**src/rtl/gpio_seq_ctrl_pkg.sv**
```systemverilog
// Shared types for the GPIO step sequencer: FSM state encoding, step record and the masked-write helper.
package gpio_seq_ctrl_pkg;

  localparam int GPIO_W         = 32;
  // Widest hold delay a step can carry; the DLY_W parameter must not exceed it.
  localparam int STEP_DLY_MAX_W = 32;

  localparam logic [1:0] ST_IDLE = 2'd0;
  localparam logic [1:0] ST_RUN  = 2'd1;
  localparam logic [1:0] ST_HOLD = 2'd2;

  typedef enum logic [1:0] {
    S_IDLE = ST_IDLE,
    S_RUN  = ST_RUN,
    S_HOLD = ST_HOLD
  } state_e;

  typedef struct packed {
    logic [GPIO_W-1:0]         mask;
    logic [GPIO_W-1:0]         value;
    logic [STEP_DLY_MAX_W-1:0] delay;
  } step_t;

  function automatic logic [GPIO_W-1:0] apply_step(input logic [GPIO_W-1:0] cur, input step_t s);
    return (cur & ~s.mask) | (s.value & s.mask);
  endfunction

endpackage

```
**src/rtl/gpio_seq_mem.sv**
```systemverilog
// Step list storage: one write port, one combinational read port.
module gpio_seq_mem
  import gpio_seq_ctrl_pkg::*;
#(
  parameter int DEPTH = 8
) (
  input  logic                       sys_clk,
  input  logic                       we,
  input  logic [$clog2(DEPTH)-1:0]   waddr,
  input  step_t                      wdata,
  input  logic [$clog2(DEPTH)-1:0]   raddr,
  output step_t                      rdata
);

  step_t mem [DEPTH];

  // NOTE: the array has no reset; entries are only read after being written, and leaving
  // storage unreset keeps it mappable onto plain register files or LUT RAM.
  always_ff @(posedge sys_clk) begin
    if (we) begin
      mem[waddr] <= wdata;
    end
  end

  assign rdata = mem[raddr];

endmodule

```
**src/rtl/gpio_seq_ctrl.sv**
```systemverilog
// GPIO step sequencer: plays a loaded list of masked writes onto gpio_out with a per-step hold.
// Define GPIO_SEQ_LOOP_EN to add the loop input, which restarts the list instead of finishing.
module gpio_seq_ctrl
  import gpio_seq_ctrl_pkg::*;
#(
  parameter int DEPTH = 8,
  parameter int DLY_W = 16
) (
  input  logic                   sys_clk,
  input  logic                   rst,
`ifdef GPIO_SEQ_LOOP_EN
  input  logic                   loop,
`endif
  input  logic                   step_valid,
  output logic                   step_ready,
  input  logic [GPIO_W-1:0]      step_mask,
  input  logic [GPIO_W-1:0]      step_value,
  input  logic [DLY_W-1:0]       step_delay,
  input  logic                   start,
  input  logic                   abort,
  input  logic                   clear,
  input  logic [GPIO_W-1:0]      gpio_base,
  output logic [GPIO_W-1:0]      gpio_out,
  output logic                   busy,
  output logic                   done,
  output logic [$clog2(DEPTH):0] step_count
);

  localparam int AW = $clog2(DEPTH);
  localparam int CW = AW + 1;

  state_e                    state;
  logic [CW-1:0]             idx;
  logic [STEP_DLY_MAX_W-1:0] hold_cnt;
  logic [AW-1:0]             rd_addr;
  step_t                     wr_step;
  step_t                     rd_step;
  logic                      accept;
  logic                      at_end;
  logic                      advance;
  logic                      restart;
  logic                      loop_en;

`ifdef GPIO_SEQ_LOOP_EN
  assign loop_en = loop;
`else
  assign loop_en = 1'b0;
`endif

  assign step_ready = (state == S_IDLE) && (step_count < CW'(DEPTH));
  assign accept     = step_valid && step_ready && !clear;
  assign busy       = (state != S_IDLE);
  assign at_end     = (idx == step_count);
  // RUN only exists to finish an empty list; HOLD advances once its counter has drained.
  assign advance    = (state == S_RUN) || ((state == S_HOLD) && (hold_cnt == '0));
  assign restart    = loop_en && (state == S_HOLD);
  assign done       = !abort && advance && at_end && !restart;
  assign rd_addr    = ((state == S_IDLE) || at_end) ? '0 : idx[AW-1:0];
  assign wr_step    = '{mask: step_mask, value: step_value, delay: STEP_DLY_MAX_W'(step_delay)};

  gpio_seq_mem #(.DEPTH(DEPTH)) u_mem (
    .sys_clk (sys_clk),
    .we      (accept),
    .waddr   (step_count[AW-1:0]),
    .wdata   (wr_step),
    .raddr   (rd_addr),
    .rdata   (rd_step)
  );

  // NOTE: every register here uses non-blocking assignment so all of them update from the
  // same pre-edge values; a blocking write would leak into later reads within this block.
  always_ff @(posedge sys_clk) begin
    if (rst) begin
      state      <= S_IDLE;
      gpio_out   <= '0;
      step_count <= '0;
      idx        <= '0;
      hold_cnt   <= '0;
    end else begin
      if (accept) begin
        step_count <= step_count + CW'(1);
      end
      case (state)
        S_IDLE: begin
          gpio_out <= gpio_base;
          idx      <= '0;
          if (!abort && start) begin
            if (step_count == '0) begin
              state <= S_RUN;
            end else begin
              gpio_out <= apply_step(gpio_out, rd_step);
              hold_cnt <= rd_step.delay;
              idx      <= CW'(1);
              state    <= S_HOLD;
            end
          end else if (!abort && clear) begin
            step_count <= '0;
          end
        end
        default: begin
          if (abort) begin
            state <= S_IDLE;
          end else if (advance) begin
            if (!at_end || restart) begin
              gpio_out <= apply_step(gpio_out, rd_step);
              hold_cnt <= rd_step.delay;
              idx      <= CW'(rd_addr) + CW'(1);
              state    <= S_HOLD;
            end else begin
              gpio_out <= gpio_base;
              state    <= S_IDLE;
            end
          end else begin
            hold_cnt <= hold_cnt - STEP_DLY_MAX_W'(1);
          end
        end
      endcase
    end
  end

endmodule

```
**config.mk**
```make
export PLATFORM = asap7
export DESIGN_NAME = gpio_seq_ctrl
export DESIGN_NICKNAME = d
export VERILOG_FILES = /design/src/rtl/gpio_seq_ctrl_pkg.sv /design/src/rtl/gpio_seq_mem.sv /design/src/rtl/gpio_seq_ctrl.sv
export SDC_FILE = /design/constraint.sdc
export NUM_CORES = 1
export LEC_CHECK = 0
export BUFFER_PORTS_ARGS = -buffer_cell BUFx2_ASAP7_75t_R
export CORE_ASPECT_RATIO = 0.5
export CORE_MARGIN = 1.5
export CORE_UTILIZATION = 40
export CORNER = TC
export CTS_CLUSTER_DIAMETER = 15
export DETAILED_ROUTE_END_ITERATION = 10
export SLEW_MARGIN = 20
export SYNTH_ARGS = -nofsm -noshare
export SYNTH_HDL_FRONTEND = slang
export SYNTH_SLANG_ARGS = --single-unit
```
**constraint.sdc**
```tcl
# times in ps, capacitances in fF
create_clock -name sys_clk -period 1010 [get_ports sys_clk]
set_input_delay 0 -clock sys_clk [delete_from_list [all_inputs] [get_ports sys_clk]]
set_output_delay 0 -clock sys_clk [all_outputs]
set_load 1 [all_outputs]
```
# Yosys cells after proc, flatten, opt, wreduce, memory -nomap -nowiden
# Memory sizes are Yosys's and may differ from the RTL's.
# Cells that the tools add are included.
dict set report word_totals {
  inputBits 118
  register_bits 74
  memories 1
  out_inout_bits 39
  ram_bits 640
  word_cells 75
}
dict set report op_classes {
  eq_ne 8
  n_reduce_logical 22
  magnitude_cmp 1
  add_sub_neg 3
  mux 31
  n_bitwise 4
}
# name depth word_bits read_ports rd_clocked_by_memory_dff write_ports line
set memory_table {}
lappend memory_table {u_mem.mem 8 80 1 0 1 gpio_seq_mem.sv:15} ;# step_t mem [DEPTH];
# operator n
set op_table {}
lappend op_table {{32-bit 2-to-1 mux} 12}
lappend op_table {{32-bit bitwise AND} 2}
lappend op_table {{32-bit logical NOT} 1}
lappend op_table {{4-bit 2-to-1 mux} 8}
lappend op_table {{32-bit inverter} 1}
lappend op_table {{32-bit bitwise OR} 1}
lappend op_table {{32-bit by 1-bit subtractor with 32-bit output, second input constant} 1}
lappend op_table {{2-bit 2-to-1 mux} 6}
lappend op_table {{1-bit logical AND} 8}
lappend op_table {{2-bit by 1-bit != test with 1-bit output, second input constant} 3}
lappend op_table {{3-bit by 1-bit adder with 4-bit output, second input constant} 1}
lappend op_table {{4-bit by 1-bit adder with 4-bit output, second input constant} 1}
lappend op_table {{4-bit == test} 1}
lappend op_table {{4-bit logical NOT} 1}
lappend op_table {{4-bit < comparator, second input constant} 1}
lappend op_table {{1-bit 2-to-1 mux} 4}
lappend op_table {{2-bit AND reduction} 2}
lappend op_table {{4-bit AND reduction} 1}
lappend op_table {{2-bit nonzero test} 2}
lappend op_table {{3-bit 2-to-1 mux} 1}
lappend op_table {{3-bit by 2-bit != test with 1-bit output, second input constant} 1}
lappend op_table {{3-bit AND reduction} 1}
lappend op_table {{3-bit nonzero test} 1}
lappend op_table {{2-bit by 1-bit == test with 1-bit output, second input constant} 1}
lappend op_table {{other kinds (5)} 7}

# Logic depth before layout (Yosys ltp)
# Gate-level depths: netlist of the first run.
# An unclocked memory read counts as a cell.
dict set report depth {
  word_depth 11
  depth_mapped 12
  depth_no_buf 8
}

# By module
# A second synthesis of the first run with hierarchy kept.
dict set report hier_totals {
  hier_cells 4474
  area_unflattened_um2 562.948
}
# mod area_per_inst_um2 cells_each n_inst
set by_module_without_submodules {}
lappend by_module_without_submodules {gpio_seq_mem 489.596 3863 1}
lappend by_module_without_submodules {gpio_seq_ctrl 73.352 611 1}

# Worst setup path before layout of the first run
# No wires, ideal clock.
dict set report synth_timing {
  kind {reg-to-reg}
  startpoint {register hold_cnt[0]}
  endpoint {register gpio_out[19]}
  stages_incl_launch_ff 11
  n_path_buf 3
  t_arrival_ps 349.6
  path_slack_ps 640.4
  setup_ps 20.0
  cell_sequence {DFFHQNx1 AND3x1 BUFx2 NAND3x1 OR4x1 AO22x1 BUFx3 BUFx3 NAND2x1 OA211x2 OA31x2}
}
dict set report synth_between {
  elab_chain_len 5
}
# element line
set synth_lines {}
lappend synth_lines {{start: declaration} gpio_seq_ctrl.sv:34} ;# logic [STEP_DLY_MAX_W-1:0] hold_cnt;
lappend synth_lines {{start signal: assignment} gpio_seq_ctrl.sv:92} ;# hold_cnt <= rd_step.delay;
lappend synth_lines {{start signal: assignment} gpio_seq_ctrl.sv:106} ;# hold_cnt <= rd_step.delay;
lappend synth_lines {{start signal: assignment} gpio_seq_ctrl.sv:114} ;# hold_cnt <= hold_cnt - STEP_DLY_MAX_W'(1);
lappend synth_lines {{32-bit logical NOT} gpio_seq_ctrl.sv:55} ;# assign advance = (state == S_RUN) || ((state == S_HOLD) && (hold_cnt == '0));
lappend synth_lines {{1-bit logical AND} gpio_seq_ctrl.sv:55}
lappend synth_lines {{1-bit logical OR} gpio_seq_ctrl.sv:55}
lappend synth_lines {{2-bit nonzero test (no line)} --}
lappend synth_lines {{2-bit AND reduction (no line)} --}
lappend synth_lines {{end signal: assignment} gpio_seq_ctrl.sv:85} ;# gpio_out <= gpio_base;
lappend synth_lines {{end signal: assignment} gpio_seq_ctrl.sv:91} ;# gpio_out <= apply_step(gpio_out, rd_step);
lappend synth_lines {{end signal: assignment} gpio_seq_ctrl.sv:105} ;# gpio_out <= apply_step(gpio_out, rd_step);
lappend synth_lines {{end: declaration} gpio_seq_ctrl.sv:23} ;# output logic [GPIO_W-1:0] gpio_out,
# Every way passes these cells.
# A chain may end at the register's enable or synchronous reset.

# Worst setup path in the final report of the first run
dict set report layout_timing {
  startpoint {register state[1]}
  endpoint {register gpio_out[29]}
}
dict set report layout_between {
  elab_chain_len 11
  elab_cells_between_ends 21
  cone_classes {3 x eq/ne; 7 x mux; 4 x bitwise; 6 x reduce/logical; 1 x memory}
}
# element line
set layout_lines {}
lappend layout_lines {{start: declaration} gpio_seq_ctrl.sv:32} ;# state_e state;
lappend layout_lines {{start signal: assignment} gpio_seq_ctrl.sv:74} ;# state <= S_IDLE;
lappend layout_lines {{start signal: assignment} gpio_seq_ctrl.sv:89} ;# state <= S_RUN;
lappend layout_lines {{start signal: assignment} gpio_seq_ctrl.sv:94} ;# state <= S_HOLD;
lappend layout_lines {{2-bit logical NOT} {gpio_seq_ctrl.sv:58, gpio_seq_ctrl.sv:83}}
lappend layout_lines {{1-bit logical OR} gpio_seq_ctrl.sv:58} ;# assign rd_addr = ((state == S_IDLE) || at_end) ? '0 : idx[AW-1:0];
lappend layout_lines {{3-bit 2-to-1 mux} gpio_seq_ctrl.sv:58}
lappend layout_lines {{memory read 8 x 80 bit} --}
lappend layout_lines {{32-bit inverter} gpio_seq_ctrl_pkg.sv:25} ;# return (cur & ~s.mask) | (s.value & s.mask);
lappend layout_lines {{32-bit bitwise AND} gpio_seq_ctrl_pkg.sv:25}
lappend layout_lines {{32-bit bitwise OR} gpio_seq_ctrl_pkg.sv:25}
lappend layout_lines {{32-bit 2-to-1 mux} gpio_seq_ctrl.sv:104} ;# if (!at_end || restart) begin
lappend layout_lines {{32-bit 2-to-1 mux} gpio_seq_ctrl.sv:103} ;# end else if (advance) begin
lappend layout_lines {{32-bit 2-to-1 mux} gpio_seq_ctrl.sv:101} ;# if (abort) begin
lappend layout_lines {{32-bit 2-to-1 mux} gpio_seq_ctrl.sv:83} ;# case (state)
lappend layout_lines {{end signal: assignment} gpio_seq_ctrl.sv:85}
lappend layout_lines {{end signal: assignment} gpio_seq_ctrl.sv:105}
lappend layout_lines {{end signal: assignment} gpio_seq_ctrl.sv:110} ;# gpio_out <= gpio_base;
# Several ways; a longest one is shown, not always the timed one. The select of a mux whose other input is x is not followed.

==> results.md, run 1 <==
- TritonCTS created 37 clock buffers.
- The power per cell area is approximately 4400 mW/mm2.
- After detailed routing, the number of remaining DRC violations is 0.
- The net count after synthesis is between 3000 and 4000.
- The initial cell density of the core is between 40% and 50%.
- At the placement stage, the worst setup path has a slack of ~370 ps.
- The number of endpoints with negative hold slack in the final report is 0.
- Data arrives at the worst endpoint at between 700 and 800 ps.
- For the worst setup path, the data required time is between 1000 and 1500 ps.
- The routability congestion estimate from global placement is around 0.56.
- The post-synthesis instance area is a little under 500 um2.
- The first global-routing pass estimated around 19000 um of wire.
- The share of final-layout standard cells stronger than drive strength 1 is around 32%.
- The overall fraction of global-route tracks in use is between 10% and 20%.
- The number of nets in the layout is ~4200.
- The maximum clock frequency is ~1500 MHz.
- The prevailing post-synth register cell is DFFHQNx1_ASAP7_75t_R.
- The static leakage power is a little over 500 nW.
- VDD sags by at most about 0.002 V.
- Max-cap violations in this run came to 0.
- The count of final setup violators is 0.
- The final number of max-transition violations is 0.
- After detailed routing, the total wire length is 12620 um.
- The CTS root buffer is BUFx16f_ASAP7_75t_R.
- The level count of the clock H-tree is 2.
- The worst hold path belongs to the class input port to register.
- The run finished with clean final reports.
- Leaving out fill and tap cells, the most frequent cells in the layout are AO21x1_ASAP7_75t_R, DFFHQNx1_ASAP7_75t_R, BUFx2_ASAP7_75t_R.
- The share of the clock period used by the worst path is about two thirds.
- In this run the mean area of a mapped cell was about 0.13 um2.
- The flip-flop and latch count after synthesis is slightly above 700.
- In this design, the stage delay of the slowest critical-path cell is about 85 ps.
- After clock tree synthesis, the clock-pin slew on the worst setup and hold paths is roughly 21 ps.
- The signal on the critical path passes through AND2x4, INVx2, BUFx3, AND2x2, NAND2x1, BUFx6f, BUFx24, BUFx16f, AO21x1, AO221x1, AOI211x1, OA31x2.
- The count of nets left with antenna violations once routing finished came out at 0.
- Cells fill about 45% of the core in the end.
- The most common library cell in the layout ignoring fill and taps is AO21x1_ASAP7_75t_R.
- The number of global-route vias before repair came to between 30000 and 40000.
- The number of search-and-repair iterations in the first detailed-routing pass is 4.
- The number of distinct standard cells referenced by the synthesized netlist is 41.
- The later pin in the worst-skew pair is clocked with a latency of 87 ps.
- The growth of design area from synthesis to finish is 11.30%.
- The count of mapped cells out of synthesis is between 3000 and 4000.
- The floorplan step set the die height to 27.73 um.
- Total power for the finished layout comes to 2.390 mW.
- The routed length on M3 is about 6100 um.
- The largest clock skew in the final design is 9.266 ps.
- For this block, the via count after detailed routing is between 30000 and 40000.
- By startpoint and endpoint, the worst setup path is classified as register to register.
- The final worst hold slack is 6.048 ps.
- Along the worst hold path, the cell count comes to 5.
- STA classifies the critical path endpoint as a register.
- The worst path needs just under 700 ps of the cycle, external delays included.
- Dividing the detail-routed wire length by the instance count gives roughly 2.9 um.
- Measured in cells, the most critical reg-to-reg path has a length of 12.
- The number of clock sinks seen by CTS is a little over 700.
- Buffers placed on the I/O ports in this run total around 160.
- The placeable core area is around 0.0012 mm2.
- The top-level I/O count is 157.
- Headroom to the max-slew limit came out at roughly 5.5%.
- The number of antenna diodes is 0.
- Counting flops with an async set or reset pin after synthesis yields a share of 0%.
- The maximum fanout count along the critical path is about 60.
- Across all setup checks in the final design, the least slack found is between 300 and 400 ps.
- The wire length on M4 is between 1000 and 1500 um.
- The sequential area share after synthesis is between 40% and 50%.
- The number of buffers between clock root and the deepest sink is 3.
- The largest individual stage delay along the critical path comes from the cell AND2x2_ASAP7_75t_R.
- From left edge to right edge, the die measures 52.46 um.
- The total of warnings raised by yosys is 1.
- The number of vias per cell after detailed routing is approximately 8.4.
- The floorplan step defined a die boundary enclosing ~0.0015 mm2.
- The initialized floorplan defines 91 standard-cell rows.
- After legalization and detailed placement, the total HPWL measured a little over 7000 um.
- STA classifies the critical path startpoint as a register.
- At the pin with the least slew margin, the transition time is 302.5 ps.
- In the final routing, the length of wire on M2 measures 5113 um.
- For this run the aggregate overflow at the end of global routing stands at 0.
- TritonCTS built the clock tree.
- Summed over all failing endpoints, the final setup total negative slack is 0 ps.
- Entering global routing, the biggest net connects 163 pins.
- For this block, the initial DRC count from the detailed router was roughly 900.
- Setup repair after global routing left no endpoint under its margin.
stage by stage:
| stage | instances | instance area, um2 |
|---|---|---|
| after global routing | 4307 | 544.5 |
| final | 4307 | 544.5 |
| after detailed placement | 3733 | 484.5 |
| after CTS | 4301 | 542.0 |
| after floorplan | 3639 | 489.3 |
| after global placement | 3733 | 484.5 |
final cells by class:
type / count / area [um2]
Clock buffer: 57 / 19.87
Clock inverter: 8 / 0.9914
Fill cell: 5848 / 669.5
Inverter: 59 / 2.668
Multi-Input combinational cell: 2536 / 251.1
Sequential cell: 714 / 208.2
Tap cell: 228 / 6.648
Timing Repair Buffer: 705 / 55.04
cells by family (layout without fill, tap and decap cells):
group	Yosys count	count (layout)	share of synthesized area [%]
AOI/OAI and AO/OA	1431	1431	30.91
and+or+nand+nor	1084	1084	19.71
DFF	714	714	42.55
buffers and inverters	389	829	6.127
xor gates and xnor gates	21	21	0.6943
path summary, 6_finish.rpt:
kind / endpoint / slack (ps) / startpoint
worst max-delay path: gpio_out[29] / 334 / state[1]
worst max register to register: gpio_out[29] / 334 / state[1]
worst min-delay path: u_mem.mem[1][3] / 6 / step_delay[3]
worst min register to register: u_mem.mem[7][49] / 65 / u_mem.mem[7][49]
critical path: cells and delay by family, from the launching register on:
| family | cells | cell delay, ps |
|---|---|---|
| DFF | 1 | 80 |
| and+or+nand+nor | 3 | 162 |
| buffers and inverters | 5 | 238 |
| AOI/OAI and AO/OA | 4 | 120 |
synth_stat cells (14+ instances only):
cell type / count / area share (%)
BUFx2_ASAP7_75t_R: 214 / 3.2
AO32x1_ASAP7_75t_R: 33 / 0.79
OA211x2_ASAP7_75t_R: 76 / 1.8
OA31x2_ASAP7_75t_R: 18 / 0.80
BUFx6f_ASAP7_75t_R: 21 / 0.63
INVx1_ASAP7_75t_R: 58 / 0.52
AO221x1_ASAP7_75t_R: 90 / 2.7
DFFHQNx1_ASAP7_75t_R: 714 / 43
BUFx4f_ASAP7_75t_R: 14 / 0.33
OA222x2_ASAP7_75t_R: 18 / 0.64
AO22x1_ASAP7_75t_R: 15 / 0.40
BUFx3_ASAP7_75t_R: 81 / 1.4
OA22x2_ASAP7_75t_R: 25 / 0.75
OA21x2_ASAP7_75t_R: 213 / 4.4
AO21x1_ASAP7_75t_R: 821 / 15
NAND2x1_ASAP7_75t_R: 125 / 2.2
AOI211x1_ASAP7_75t_R: 54 / 1.9
AO31x2_ASAP7_75t_R: 14 / 0.67
XNOR2x2_ASAP7_75t_R: 15 / 0.49
AND3x1_ASAP7_75t_R: 148 / 2.6
OR2x2_ASAP7_75t_R: 40 / 0.72
NOR2x1_ASAP7_75t_R: 567 / 10
OR3x1_ASAP7_75t_R: 33 / 0.59
AOI21x1_ASAP7_75t_R: 25 / 0.60
AND2x2_ASAP7_75t_R: 112 / 2.0
OAI21x1_ASAP7_75t_R: 26 / 0.62
OR4x1_ASAP7_75t_R: 20 / 0.42
what timing repair did:
item,4_1_cts,5_1_grt
hold buffers,503,0
setup buffers,0,0
hold endpoints to repair,686,0
gates resized for setup,0,0
state kept, by name (all words and copies together), names as in the netlist:
signal	cells
u_mem.mem	640
hold_cnt	32
idx	4
gpio_out	32
step_count	4
state	2
power breakdown:
group	leakage (nW)	switching (mW)	internal, mW
clock	32.8	0.301	0.443
sequential	157	0.0839	1.03
combinational	317	0.239	0.297
routing by layer:
metal  vias up  GRT usage (%)  share of wire [%]
M4         241          1.686                8.8
M3        2099          21.17                 48
M2       20090          24.36                 41
M1       13620              -                  -
M7           -       0.007709                  0
M5           0          1.431                2.2
M6           0              0                  0
Power figures use the tool's default switching activity.
==> inputs of run 2 (changes only) <==
==> constraint.sdc (replaced) <==
# times in ps, capacitances in fF
create_clock -name sys_clk -period 650 [get_ports sys_clk]
set_input_delay 0 -clock sys_clk [delete_from_list [all_inputs] [get_ports sys_clk]]
set_output_delay 0 -clock sys_clk [all_outputs]
set_load 1 [all_outputs]
==> results.md, run 2 (synthesis results as in run 1) <==
- The power per cell area came to 6819 mW/mm2 (+55%).
- The initial cell density of the core is 40.30% (unchanged).
- The die area came to 0.001455 mm2 (unchanged).
- The critical path starts at state[1].
- The number of buffers between clock root and the deepest sink was 3 (unchanged).
- The most common library cell in the layout ignoring fill and taps is AO21x1_ASAP7_75t_R.
- Leaving out fill and tap cells, the most frequent cells in the layout are AO21x1_ASAP7_75t_R, DFFHQNx1_ASAP7_75t_R, BUFx2_ASAP7_75t_R.
- The width of the die was 52.46 um (unchanged).
- The DRC marker count from the first detailed-route iteration is 926 (+2.4%).
- The number of nets in the layout is 4181 (+0.24%).
- The worst hold path belongs to the class input port to register.
- The largest clock skew in the final design came to 9.773 ps (+0.5074 ps).
- The count of antenna-violating nets left after detailed routing is 0 (unchanged).
- The growth of design area from synthesis to finish is 11.19% (about the same).
- The endpoint of the lowest-slack register-to-register path is u_mem.mem[3][8].
- The total congestion overflow was 0 (unchanged).
- The part of the power in registers was 46.4% (about the same).
- The number of buffers added for setup after CTS is 0 (unchanged).
- The tree is rooted in a BUFx16f_ASAP7_75t_R.
- The row count came to 91 (unchanged).
- The placeable core area is 0.001214 mm2 (unchanged).
- The post-placement cell count is 3740 (+0.19%).
- The run finished with clean final reports.
- The clock group share of total power came to 30.9% (-0.2 points).
- The internal cell power was 2.730 mW (+55%).
- The startpoint kind of the worst setup timing path is a register.
- The top-level I/O count came to 157 (unchanged).
- The power dissipated by switching net loads is 0.9794 mW (+57%).
- The flop-to-flop setup slack is 94 ps (-240 ps).
- The maximum number of pins on one net before global-route repair came to 136 (-17%).
- The largest vdd supply drop is 0.002569 V (+28%).
- The kind of capture point of the worst setup path is a register.
- The number of global-route vias before repair came to 32690 (+0.22%).
- The share of the clock period used by the worst path is 85.47% (+19 points).
- The post-route worst setup slack is 94.42 ps (-239.9 ps).
- The cell depth of the worst hold path was 6 (+1).
- The post-cts resize count is 0 (unchanged).
- The capture endpoint of the worst hold path is gpio_out[4].
- The maximum fanout count along the critical path came to 72 (+18%).
- The number of antenna diodes was 0 (unchanged).
- The final routed wire length divided by cell count is 2.938 um (+0.28%).
- Setup repair after global routing left no endpoint under its margin.
- The total of buffers placed on input and output ports was 156 (unchanged).
- The data arrival time of the worst path came to 634 ps (-109 ps).
- The count of maximum capacitance violations is 0 (unchanged).
- The post-detailed-placement cell area is 486.3 um2 (+0.37%).
- The register with the most flip-flops is u_mem.mem.
- The final core utilization came to 44.81% (about the same).
- The CTS tree is built.
- The static leakage power came to 503.7 nW (-0.62%).
- The worst reg-to-reg path cell count is 11 (-1).
- The total chip power is 3.709 mW (+55%).
- The routability congestion estimate from global placement is 0.5519 (-1.7%).
- The launch instance of the worst min-delay path is gpio_base[4].
- The clock-pin slew reported for the worst setup and hold paths after clock tree synthesis is 21 ps (about the same).
- The maximum clock frequency is 1800 MHz (+22%).
- The total wire length is 12690 um (+0.55%).
- The final worst hold slack is 8.379 ps (+2.331 ps).
- The number of search-and-repair iterations in the first detailed-routing pass came to 6 (+2).
- The number of endpoints with negative hold slack in the final report is 0 (unchanged).
- The tightest slew margin relative to the limit was 18.21% (+13 points).
- The number of clock sinks seen by CTS was 714 (unchanged).
- The height of the chip came to 27.73 um (unchanged).
- The final cell count without fillers came to 4319 (+0.28%).
- The final routed DRC violation total was 0 (unchanged).
- The area of all placed cells without fillers is 544.0 um2 (about the same).
- The total routed wire length on the M2 layer is 5242 um (+2.5%).
- The final critical-path required period is 555.6 ps (-120.1 ps).
- The clock latency at the later pin of the worst-skew pair is 88 ps (about the same).
- The overall fraction of global-route tracks in use is 10.09% (+0.024 points).
- The flip-flop count of the largest register after layout is 640 (unchanged).
- The layout filler cell count is 5803 (-0.77%).
- The HPWL after detailed placement was 7196 um (+1.2%).
- The share of final-layout standard cells stronger than drive strength 1 is 32.58% (+0.20 points).
- The wire length on M4 was 1150 um (+4.0%).
- The accumulated negative setup slack is 0 ps (unchanged).
- The actual transition at the worst max-transition pin is 261.7 ps (-40.72 ps).
- The level count of the clock H-tree is 2 (unchanged).
- The wire length of the first global-routing pass is 18780 um (+0.23%).
- The number of vias per cell after detailed routing is 8.456 (+1.0%).
- The number of clock buffers inserted by TritonCTS is 37 (unchanged).
- The count of final setup violators is 0 (unchanged).
- The number of vias after detailed routing was 36520 (+1.3%).
- The worst endpoint required time is 729 ps (-349 ps).
- The beginning of the worst register-to-register path is state[1].
- The portion of total power attributed to combinational logic is 22.7% (+0.3 points).
- The post-placement setup slack is 129.7 ps (-242.3 ps).
- The switching part of the total power was 26.40% (+0.28 points).
- The final number of max-transition violations came to 0 (unchanged).
- The critical path in this run is classified as register to register.
- The routed length on M3 came to 5991 um (-2.0%).
- The largest registers in the layout are u_mem.mem: 640 flops, gpio_out: 32 flops, hold_cnt: 32 flops.
[run 2: cell types whose count changed in the layout (fill, tap and decap cells not counted), sizes merged]
cell     delta
BUF        +12
CKINVDC     -1
INV         +1
[run 2: worst max path at each step]
| stage | to | slack, ps | cells after the start |
|---|---|---|---|
| 2_1_floorplan | gpio_out[19] | 280 | 10 |
| 4_1_cts | u_mem.mem[5][32] | 131 | 11 |
| 3_5_place_dp | gpio_out[18] | 130 | 9 |
| 5_1_grt | u_mem.mem[3][8] | 86 | 11 |
| 6_report | u_mem.mem[3][8] | 94 | 11 |
| 3_3_place_gp | gpio_out[18] | 138 | 9 |
[run 2: critical path, stage by stage, from the launching register on]
cell and delay, ps:
DFFHQNx1_ASAP7_75t_R 82, AND2x4_ASAP7_75t_R 49, INVx2_ASAP7_75t_R 15, BUFx6f_ASAP7_75t_R 33, OR4x2_ASAP7_75t_R 64, BUFx2_ASAP7_75t_R 29, NOR2x2_ASAP7_75t_R 16, AND3x1_ASAP7_75t_R 60
BUFx24_ASAP7_75t_R 46, NOR2x1_ASAP7_75t_R 29, AO21x1_ASAP7_75t_R 27, BUFx2_ASAP7_75t_R 20
[run 2: power groups by stage]
stage | Sequential, mW | Combinational (mW) | Clock [mW]
after global routing | 1.73 | 0.878 | 1.19
after global placement | 1.76 | 0.766 | 0
after detailed placement | 1.76 | 0.769 | 0
final | 1.72 | 0.842 | 1.15
after floorplan | 1.75 | 0.676 | 0
after CTS | 1.72 | 0.838 | 1.15
[run 2: layer usage]
layer	GRT usage (%)	share of wire, %	vias to the layer above
M1	-	-	13640
M2	25.11	41	20500
M3	20.57	47	2136
M4	1.709	9.1	251
M5	1.508	2.4	0
M6	0	0	0
M7	0	0	-
[run 2: timing repair]
action,4_1_cts,5_1_grt
hold buffers,512,0
endpoints found under the hold margin,686,0
endpoints found under the setup margin,0,0
[run 2: layout make-up]
cell class	count	area, um2	share of cell area [%]
Multi-Input combinational cell	2536	251.1	46.16
Clock inverter	8	0.9185	0.1688
Inverter	59	2.668	0.4905
Tap cell	228	6.648	1.222
Sequential cell	714	208.2	38.28
Timing Repair Buffer	715	54.97	10.10
Clock buffer	59	19.48	3.581
